==> config.mk <==
export PLATFORM = ihp-sg13g2
export DESIGN_NAME = uart_frame_decoder
export DESIGN_NICKNAME = d
export VERILOG_FILES = /design/src/rtl/uart_frame_decoder.sv
export SDC_FILE = /design/constraint.sdc
export NUM_CORES = 1
export LEC_CHECK = 0
export BUFFER_PORTS_ARGS = -buffer_cell sg13g2_buf_2
export CORE_MARGIN = 35
export CORE_UTILIZATION = 50
export DETAILED_ROUTE_END_ITERATION = 16
export PLACE_DENSITY = 0.77
export SYNTH_ARGS = -nofsm -noshare
export SYNTH_HDL_FRONTEND = slang
export SYNTH_SLANG_ARGS = --single-unit
==> constraint.sdc <==
create_clock -name clk -period 1.3 [get_ports clk]
set_input_delay 0 -clock clk [delete_from_list [all_inputs] [get_ports clk]]
set_output_delay 0 -clock clk [all_outputs]
set_load 0.02 [all_outputs]
==> src/rtl/uart_frame_decoder.sv <==
// Store-and-forward SOF/LEN/payload/CSUM frame parser; payload is released only after the checksum verifies.
// First out_valid appears 1 cycle after the CSUM accept; input stalls while a verified frame drains under out_ready backpressure.
module uart_frame_decoder #(
    parameter int MAX_LEN = 16,
    parameter int TIMEOUT = 200000
) (
    input  logic       clk,
    input  logic       reset,
    input  logic       in_valid,
    output logic       in_ready,
    input  logic [7:0] in_bits,
    output logic       out_valid,
    input  logic       out_ready,
    output logic [7:0] out_bits,
    output logic       out_last,
    output logic       err_pulse,
    output logic [1:0] err_code,
    output logic [7:0] frame_count
);

    localparam int          IW        = (MAX_LEN > 1) ? $clog2(MAX_LEN) : 1;
    localparam logic [7:0]  SOF       = 8'h7E;
    localparam logic [7:0]  MAX_LEN_B = 8'(MAX_LEN);
    localparam logic [17:0] TIMEOUT_W = 18'(TIMEOUT);

    localparam logic [1:0] ERR_CSUM    = 2'b01;
    localparam logic [1:0] ERR_LEN     = 2'b10;
    localparam logic [1:0] ERR_TIMEOUT = 2'b11;

    typedef enum logic [2:0] {
        S_HUNT,
        S_LEN,
        S_PAYLOAD,
        S_CSUM,
        S_DRAIN
    } state_t;

    state_t          state;
    state_t          state_nxt;

    logic [7:0]      len_q;
    logic [7:0]      sum_q;
    logic [IW-1:0]   idx_q;
    logic [IW-1:0]   rd_q;
    logic [17:0]     timer_q;
    logic [7:0]      mem [MAX_LEN];

    logic            accept;
    logic            xfer;
    logic            in_frame;
    logic            timed_out;
    logic            len_bad;
    logic            last_payload;
    logic            last_rd;
    logic [7:0]      csum_total;
    logic            csum_ok;
    logic            abort;
    logic [1:0]      abort_code;

    assign accept       = in_valid & in_ready;
    assign xfer         = out_valid & out_ready;
    assign in_frame     = (state == S_LEN) || (state == S_PAYLOAD) || (state == S_CSUM);
    // An accept in the same cycle always beats the timeout.
    assign timed_out    = in_frame && !accept && (timer_q >= TIMEOUT_W);
    assign len_bad      = (in_bits == 8'h00) || (in_bits > MAX_LEN_B);
    assign last_payload = (8'(idx_q) == (len_q - 8'd1));
    assign last_rd      = (8'(rd_q) == (len_q - 8'd1));
    assign csum_total   = sum_q + in_bits;
    assign csum_ok      = (csum_total == 8'h00);

    // State register
    always_ff @(posedge clk or negedge reset) begin
        if (!reset) begin
            state <= S_HUNT;
        end else begin
            state <= state_nxt;
        end
    end

    // Next-state and abort decode
    always_comb begin
        state_nxt  = state;
        abort      = 1'b0;
        abort_code = 2'b00;
        case (state)
            S_HUNT: begin
                if (accept && (in_bits == SOF)) begin
                    state_nxt = S_LEN;
                end
            end
            S_LEN: begin
                if (accept) begin
                    if (len_bad) begin
                        state_nxt  = S_HUNT;
                        abort      = 1'b1;
                        abort_code = ERR_LEN;
                    end else begin
                        state_nxt = S_PAYLOAD;
                    end
                end
            end
            S_PAYLOAD: begin
                if (accept && last_payload) begin
                    state_nxt = S_CSUM;
                end
            end
            S_CSUM: begin
                if (accept) begin
                    if (csum_ok) begin
                        state_nxt = S_DRAIN;
                    end else begin
                        state_nxt  = S_HUNT;
                        abort      = 1'b1;
                        abort_code = ERR_CSUM;
                    end
                end
            end
            S_DRAIN: begin
                if (xfer && last_rd) begin
                    state_nxt = S_HUNT;
                end
            end
            default: begin
                state_nxt = S_HUNT;
            end
        endcase
        if (timed_out) begin
            state_nxt  = S_HUNT;
            abort      = 1'b1;
            abort_code = ERR_TIMEOUT;
        end
    end

    // Outputs decoded from state
    always_comb begin
        in_ready  = (state != S_DRAIN);
        out_valid = (state == S_DRAIN);
        out_bits  = 8'h00;
        out_last  = 1'b0;
        if (state == S_DRAIN) begin
            out_bits = mem[rd_q];
            out_last = last_rd;
        end
    end

    always_ff @(posedge clk or negedge reset) begin
        if (!reset) begin
            len_q       <= 8'h00;
            sum_q       <= 8'h00;
            idx_q       <= '0;
            rd_q        <= '0;
            timer_q     <= 18'd0;
            err_pulse   <= 1'b0;
            err_code    <= 2'b00;
            frame_count <= 8'h00;
        end else begin
            err_pulse <= abort;
            if (abort) begin
                err_code <= abort_code;
            end

            if (accept || abort || !in_frame) begin
                timer_q <= 18'd0;
            end else begin
                timer_q <= timer_q + 18'd1;
            end

            if ((state == S_LEN) && accept && !len_bad) begin
                len_q <= in_bits;
                sum_q <= in_bits;
                idx_q <= '0;
            end

            if ((state == S_PAYLOAD) && accept) begin
                sum_q <= sum_q + in_bits;
                idx_q <= idx_q + 1'b1;
            end

            if ((state == S_CSUM) && accept && csum_ok) begin
                rd_q <= '0;
            end

            if ((state == S_DRAIN) && xfer) begin
                rd_q <= rd_q + 1'b1;
                if (last_rd) begin
                    frame_count <= frame_count + 8'd1;
                end
            end
        end
    end

    // Payload buffer has no reset; only entries below len_q are ever read.
    always_ff @(posedge clk) begin
        if ((state == S_PAYLOAD) && accept) begin
            mem[idx_q] <= in_bits;
        end
    end

endmodule

== Word level (Yosys, flattened, before mapping) ==
Memory sizes are Yosys's and may differ from the RTL's.
Cells that the tools add are included.
Word-level totals
  bits in registers: 56
  bits in latches: 0
  bits in writable memories: 128
  memory bits (read-only): 0
  input bits: 12
  output and inout port bits: 22
  word-level logic and storage cells: 91
  memories kept: 1
Memories
  mem: depth 16, width 8, read ports 1, clocked after memory_dff 0, write ports 1, line 46  | logic [7:0] mem [MAX_LEN];
Operators by class
  add/sub/neg operators: 6
  multiply operators: 0
  divide/modulo/power cells: 0
  magnitude comparators: 2
  equality and inequality tests: 13
  shift-type cells: 0
  mux-type cells: 32
  bitwise logic cells: 2
  reduce and logical (&&, ||, !) cells: 26
Operator list (number)
  $mux 8: 3
  $mux 3: 7
  $add 18x1->18 const B: 1
  $ge 18x18->1 const B: 1
  $mux 18: 1
  $eq 4x8->1: 2
  $logic_not 8->1: 2
  $mux 4: 4
  $ne 3x3->1 const B: 5
  $pmux 3 s5: 1
  $logic_and 1x1->1: 11
  $mux 1: 10
  $add 4x1->4 const B: 2
  $add 8x1->8 const B: 1
  $add 8x8->8: 1
  $eq 8x7->1 const B: 1
  $gt 8x5->1 const B: 1
  $mux 2: 4
  $sub 8x1->8 const B: 1
  $eq 3x2->1 const B: 2
  $logic_or 1x1->1: 5
  $reduce_and 5->1: 1
  $pmux 2 s2: 1
  $reduce_bool 2->1: 2
  8 further kinds: 11

== Longest topological paths before layout ==
Gate-level depths: netlist (run 1).
  depth after elaboration: 9
  gate-level depth with buffers: 10

== Worst setup path before layout (run 1) ==
Ideal clock, no wire load.
  kind: flip-flop to flip-flop
  start point: reg len_q[1]
  end point: reg frame_count[7]
  setup time: 124 ps
  arrival time: 1357 ps
  path slack: -182 ps
  cell stages (with the launch flop): 10
  buffers on the path: 2
  period minus slack after synthesis: 1482 ps
  path through: dfrbpq_1 buf_1 nor4_1 xor2_1 or4_1 or4_1 buf_1 nor3_2 nand3_1 xnor2_1
Between the ends
  cells in the longest elaborated chain, start to end: 3
RTL lines
  start: declaration: line 41  | logic [7:0] len_q;
  start signal: assignment: line 169  | len_q <= in_bits;
  $sub 8x1->8: line 67  | assign last_rd = (8'(rd_q) == (len_q - 8'd1));
  $eq 4x8->1: line 67
  $reduce_and 2->1 (no source line)
  end signal: assignment: line 186  | frame_count <= frame_count + 8'd1;
  end: declaration: line 18  | output logic [7:0] frame_count
No other way between the ends.
A chain may end at the register's enable or synchronous reset.

== Worst setup path after layout (run 1) ==
  start point: reg sum_q[0]
  end point: reg state[2]
Between the ends
  cells in the longest elaborated chain, start to end: 6
RTL lines
  start: declaration: line 42  | logic [7:0] sum_q;
  start signal: assignment: line 170  | sum_q <= in_bits;
  start signal: assignment: line 175  | sum_q <= sum_q + in_bits;
  $add 8x8->8: line 68  | assign csum_total = sum_q + in_bits;
  $logic_not 8->1: line 69  | assign csum_ok = (csum_total == 8'h00);
  $mux 3: line 109  | if (csum_ok) begin
  $mux 3: line 108  | if (accept) begin
  $pmux 3 s5: line 85  | case (state)
  $mux 3: line 127  | if (timed_out) begin
  end signal: assignment: line 76  | state <= state_nxt;
  end: declaration: line 38  | state_t state;
No other way between the ends. The select of a mux whose other input is x is not followed.

==> results_dict.tcl, run 1 <==
set metrics [dict create \
    status "finished, violations left" \
    violations "max-fanout violations, negative setup slack" \
    tap_cells 0 \
    ys_seq_area_frac 0.530 \
    wire_per_inst_um 28.0 \
    grt_pass1_wl_mm 47.5 \
    grtUsagemetal2 0.159 \
    area_growth_pct 25.2 \
    min_path_type "in2reg" \
    cts_buffer_depth 3 \
    clock_skew_ns 0.00741 \
    die_h_um 254 \
    ys.warnings.count 1 \
    grt_pass1_vias 6820 \
    fin_nets 1099 \
    ioPinCount 34 \
    pwr_density_cell_mw_per_mm2 920 \
    die_w_um 254 \
    finalCritPeriodShare 1.15 \
    grt_usage 0.0622 \
    synth_comb_area_leader "multiplexers" \
    metal3_usage 0.0952 \
    drv_slew 0 \
    ir_drop_mv 16.3 \
    std_cell_rows 48 \
    fmax_ghz 0.669 \
    pre_cts_ws_ns -0.158 \
    start_util 0.509 \
    clkSlewWorstSetupHoldPaths_ns 0.03 \
    worstPathRequired_ns 1.56 \
    cts_tree "built" \
    routed_wl_mm 30.7 \
    worst_pin_slew_ns 0.235 \
    grt_use_metal4 0.00124 \
    crit_arrival_ns 1.76 \
    max_cap_viol_count 0 \
    final-setup-viol-count 24 \
    crit_path_max_incr_delay_ns 0.19 \
    crit_chain "a21o_1 > a221oi_1 > buf_1 > nand3_1 > and4_1 > or3_1 > a221oi_1 > buf_2 > a21o_1" \
    syn_area_per_cell_um2 21.7 \
    hold_viol_final 0 \
    p_leak_nw 927 \
    post-layout-total-power_w 0.0196 \
    setup.worst_path.class "reg2reg" \
    cts_buffers 49 \
    synth.ff_latch_count 184 \
    vias 6607 \
    core-area_mm2 0.0334 \
    synth-simple-area-share 0.109 \
    final_area_mm2 0.0213 \
    antenna_cells 0 \
    synth_compound_area_frac 0.0459 \
    end_kind "flop" \
    grt-ovfl-total 0 \
    drc_errors 0 \
    slew_headroom 0.906 \
    fin_crit_ns 1.49 \
    drv_fanout 1 \
    ys_types 33 \
    placed_area_mm2 0.0190 \
    htree_levels 5 \
    routabilityCongestion 0.475 \
    synth_xor_area_frac 0.0384 \
    cts_sinks 184 \
    yosys-mux-area-fraction 0.228 \
    antenna_found_initial 0 \
    clock-root-buffer "buf_8" \
    dieArea_mm2 0.0647 \
    postSynthCellCount 785 \
    grt_max_degree 17 \
    clk-insertion-delay-late_ns 0.38 \
    ant_nets 0 \
    drt-pass1-iter-count 4 \
    worst_slack_ns -0.195 \
    start_kind "flop" \
    syn_area_mm2 0.0170 \
    dp.final_hpwl_mm 21.9 \
    grt-busiest-layer "Metal2" \
    drt_iter0_markers 359 \
    setup_tns_ns -2.69 \
    layout-drive-gt1-share 0.162 \
    worst_path_max_delay_cell "dfrbpq_2" \
    vias_per_cell 6.04 \
    crit_fanout 5 \
    rsz0062_at_grt "true" \
    portBuffers 33 \
]
## cells by family after synthesis
kind of cell / count (synthesis)
simple gates: 204
flops: 184
mux: 170
buf+inv: 103
compound gates: 78
xor+xnor: 45
other cells: 1
## critical path: cells and delay by family, from the launching register on
kind            cells  cell delay (ns)
buf+inv             2             0.27
compound gates      4             0.55
simple gates        3             0.36
flops               1             0.19
## layer usage
metal   up-vias  wire length, µm
Metal1     3457                -
Metal2     2981            16900
Metal3      169            12700
Metal4        0             1050
Metal5        -                0
## final timing paths
| kind | from | to | cells past startpoint | slack (ns) |
|---|---|---|---|---|
| worst max-delay path | sum_q[0] | state[2] | 9 | -0.19 |
| worst min-delay path | in_bits[4] | mem[13][4] | 3 | 0.02 |
| worst max register to register | sum_q[0] | state[2] | 9 | -0.19 |
| worst min register to register | len_q[7] | len_q[7] | 1 | 0.27 |
| max in group asynchronous | reset | frame_count[1] | 4 | 0.62 |
| min in group asynchronous | reset | sum_q[6] | 2 | 0.23 |
## cell type report
class,count,area [µm²]
sequential,184,9030
timing repair buffer,209,2360
tie,128,929
clock buffer,50,1510
clock inverter,8,43.5
inverter,18,98.0
fill,1546,12200
multi-input combinational,497,7320
## cell usage after synthesis
cell	n	area share
a21o_1	7	0.0052
a21oi_1	14	0.0075
a221oi_1	6	0.0051
a22oi_1	8	0.0051
and2_1	19	0.010
and3_1	3	0.0022
and4_1	3	0.0026
buf_1	61	0.026
buf_2	19	0.010
buf_4	2	0.0017
buf_8	3	0.0042
dfrbpq_1	184	0.53
inv_1	18	0.0058
mux2_1	130	0.14
mux4_1	40	0.090
nand2_1	39	0.017
nand2b_1	9	0.0048
nand3_1	19	0.010
nand3b_1	4	0.0030
nand4_1	13	0.0083
nor2_1	51	0.022
nor2b_1	7	0.0037
nor3_1	10	0.0053
nor3_2	2	0.0019
nor4_1	11	0.0070
nor4_2	3	0.0038
o21ai_1	43	0.023
or2_1	4	0.0021
or3_1	3	0.0022
or4_1	4	0.0034
tiehi	1	0.00043
xnor2_1	24	0.020
xor2_1	21	0.018
## state kept, by name, summed over array words and instances, names as in the netlist
register / cells
frame_count: 8
timer_q: 18
sum_q: 8
err_pulse: 1
state: 3
rd_q: 4
err_code: 2
len_q: 8
mem: 128
idx_q: 4
## cell usage in the layout (no fill, tap or decap), types with 13 or more instances in the layout
| cell type | n |
|---|---|
| dfrbpq_1 | 176 |
| and2_1 | 13 |
| inv_1 | 26 |
| o21ai_1 | 43 |
| xnor2_1 | 24 |
| tiehi | 128 |
| nor2_1 | 43 |
| buf_2 | 44 |
| nand3_1 | 19 |
| nand2_1 | 34 |
| mux4_1 | 40 |
| xor2_1 | 21 |
| mux2_1 | 130 |
| a21oi_1 | 13 |
| buf_16 | 21 |
| buf_1 | 119 |
| buf_8 | 61 |
| nand4_1 | 13 |
## metrics by stage
step,util,instances,hold slack (ns)
final,0.637,1094,0.0162
after global routing,0.637,1094,0.0135
after floorplan,-,912,0.0970
after global placement,0.568,1014,0.228
after CTS,0.626,1084,0.00884
after detailed placement,0.568,1014,0.229
## timing repair
action	in CTS	in global routing
pin swaps	10	19
setup buffers	6	10
hold buffers	6	0
gates cloned	0	0
endpoints found under the setup margin	41	157
resized for setup	32	45
endpoints found under the hold margin	19	0
## where the power goes
group / switching [W] / total (W) / internal, W
sequential: 0.000642 / 0.0106 / 0.00997
clock: 0.00177 / 0.00545 / 0.00368
combinational: 0.00153 / 0.00354 / 0.00200
Power figures use the tool's default switching activity.
==> run 2: changes to the inputs <==
==> constraint.sdc (replaced) <==
create_clock -name clk -period 1.3 [get_ports clk]
set_input_delay 0.195 -clock clk [delete_from_list [all_inputs] [get_ports clk]]
set_output_delay 0.195 -clock clk [all_outputs]
set_load 0.02 [all_outputs]
==> results_dict.tcl, run 2 (synthesized netlist as in run 1, its figures left out) <==
set metrics [dict create \
    endpoint "out_bits[5]" \
    internal-power_w 0.0157 \
    start_kind "flop" \
    p_seq_frac 0.538 \
    die_h_um 254 \
    grt_pass1_vias 7088 \
    p_sw_frac 0.204 \
    placed_area_mm2 0.0195 \
    crit_fanout 8 \
    fmax_ghz 0.603 \
    timing.rr.start "sum_q[0]" \
    ir_drop_mv 8.53 \
    worstPathRequired_ns 1.11 \
    clkSlewWorstSetupHoldPaths_ns 0.03 \
    rr_worst_depth 10 \
    htree_levels 5 \
    final_area_mm2 0.0215 \
    antenna_found_initial 0 \
    min_path_type "in2reg" \
    fin_crit_ns 1.66 \
    clock_skew_ns 0.0118 \
    portBuffers 33 \
    drt-pass1-iter-count 4 \
    tap_cells 0 \
    wire_per_inst_um 27.5 \
    violations "max-fanout violations, negative setup slack" \
    fill_cells 1537 \
    ant_nets 0 \
    worstHoldStart "out_ready" \
    grt_usage 0.0631 \
    worstSetupStartpoint "rd_q[0]" \
    rsz0062_at_grt "true" \
    largestRegisters "mem (128), timer_q (18)" \
    worst_pin_slew_ns 0.240 \
    max_cap_viol_count 0 \
    drt_iter0_markers 382 \
    r2r_end "state[2]" \
    crit_arrival_ns 1.46 \
    cts_buffers 49 \
    grt_max_degree 17 \
    p_leak_nw 916 \
    holdWs_ns 0.0422 \
    multi_input_area_mm2 0.00732 \
    antenna_cells 0 \
    worstHoldPathCells 3 \
    status "finished, violations left" \
    layout_common_cells "dfrbpq_1, buf_1, mux2_1" \
    vias_per_cell 5.94 \
    comb_power_share 0.185 \
    final-setup-viol-count 26 \
    routed_wl_mm 31.0 \
    vias 6700 \
    end_kind "output pin" \
    fin_nets 1133 \
    dp.final_hpwl_mm 22.7 \
    pwr_density_cell_mw_per_mm2 918 \
    setup.worst_path.class "reg2out" \
    layout_commonest_cell "dfrbpq_1" \
    area_growth_pct 26.4 \
    hold_viol_final 0 \
    drv_fanout 1 \
    grt_pass1_wl_mm 48.0 \
    clk-insertion-delay-late_ns 0.38 \
    cts_tree "built" \
    dieArea_mm2 0.0647 \
    start_util 0.509 \
    core-area_mm2 0.0334 \
    power_switching_w 0.00402 \
    largest_reg_flops 128 \
    grt-ovfl-total 0 \
    ioPinCount 34 \
    drc_errors 0 \
    cts_hold_buffers 0 \
    finalCritPeriodShare 1.28 \
    regToRegSetupSlack_ns -0.18 \
    worst_slack_ns -0.359 \
    largest_register "mem" \
    drv_slew 0 \
    layout-drive-gt1-share 0.166 \
    pwr-share-clk 0.277 \
    die_w_um 254 \
    std_cell_rows 48 \
    slew_headroom 0.904 \
    routabilityCongestion 0.474 \
    post-route-util 0.643 \
    clock-root-buffer "buf_8" \
    regArea_mm2 0.00903 \
    cts_sinks 184 \
    cts_buffer_depth 3 \
]
-- run 2: changes by cell type in the layout (fill, tap and decap cells not counted), sizes merged --
cell	change
dlygate4sd3	-6
buf	+39
-- run 2: stage by stage --
| step | setup TNS, ns | worst slack, ns | cells | total power [W] |
|---|---|---|---|---|
| 2_1_floorplan | -1.33 | -0.120 | 912 | 0.0130 |
| 3_3_place_gp | -3.52 | -0.170 | 1051 | 0.0140 |
| 3_5_place_dp | -5.32 | -0.250 | 1051 | 0.0141 |
| 4_1_cts | -4.66 | -0.392 | 1115 | 0.0197 |
| 5_1_grt | -8.41 | -0.433 | 1127 | 0.0205 |
| 6_report | -5.04 | -0.359 | 1127 | 0.0197 |
-- run 2: what timing repair did --
action,4_1_cts,5_1_grt
setup buffers,7,14
pin swaps,25,27
endpoints found under the hold margin,0,0
setup endpoints to repair,35,166
gates resized for setup,22,35
-- run 2: power groups by stage --
stage	registers, W	logic (W)	clock network, W
6_report	0.0106	0.00366	0.00546
2_1_floorplan	0.0104	0.00264	0
3_3_place_gp	0.0106	0.00335	0
4_1_cts	0.0106	0.00354	0.00550
5_1_grt	0.0107	0.00400	0.00575
3_5_place_dp	0.0107	0.00344	0
-- run 2: worst min-delay path by stage --
stage | slack, ns | to
2_1_floorplan | 0.25 | len_q[7]
3_3_place_gp | 0.26 | len_q[7]
3_5_place_dp | 0.27 | len_q[6]
4_1_cts | 0.02 | frame_count[1]
5_1_grt | 0.006 | frame_count[1]
6_report | 0.04 | frame_count[1]
-- run 2: area by class of cell --
cell class / instances / area share
Timing Repair Buffer: 243 / 0.119
Sequential cell: 184 / 0.420
Clock inverter: 8 / 0.00203
Multi-Input combinational cell: 497 / 0.341
Clock buffer: 49 / 0.0700
Tie cell: 128 / 0.0432
Inverter: 18 / 0.00464
-- run 2: worst max-delay path, stage by stage, from the launching register on --
cell and delay, ns:
dfrbpq_2 0.21, buf_16 0.09, buf_16 0.08, mux4_1 0.26, mux4_1 0.26, and2_1 0.11, buf_8 0.08
-- run 2: routing by layer --
metal | wire length, µm | global-route usage
Metal2 | 17000 | 0.158
Metal3 | 13000 | 0.0988
Metal4 | 1040 | 0.00105
Metal5 | 0 | 0
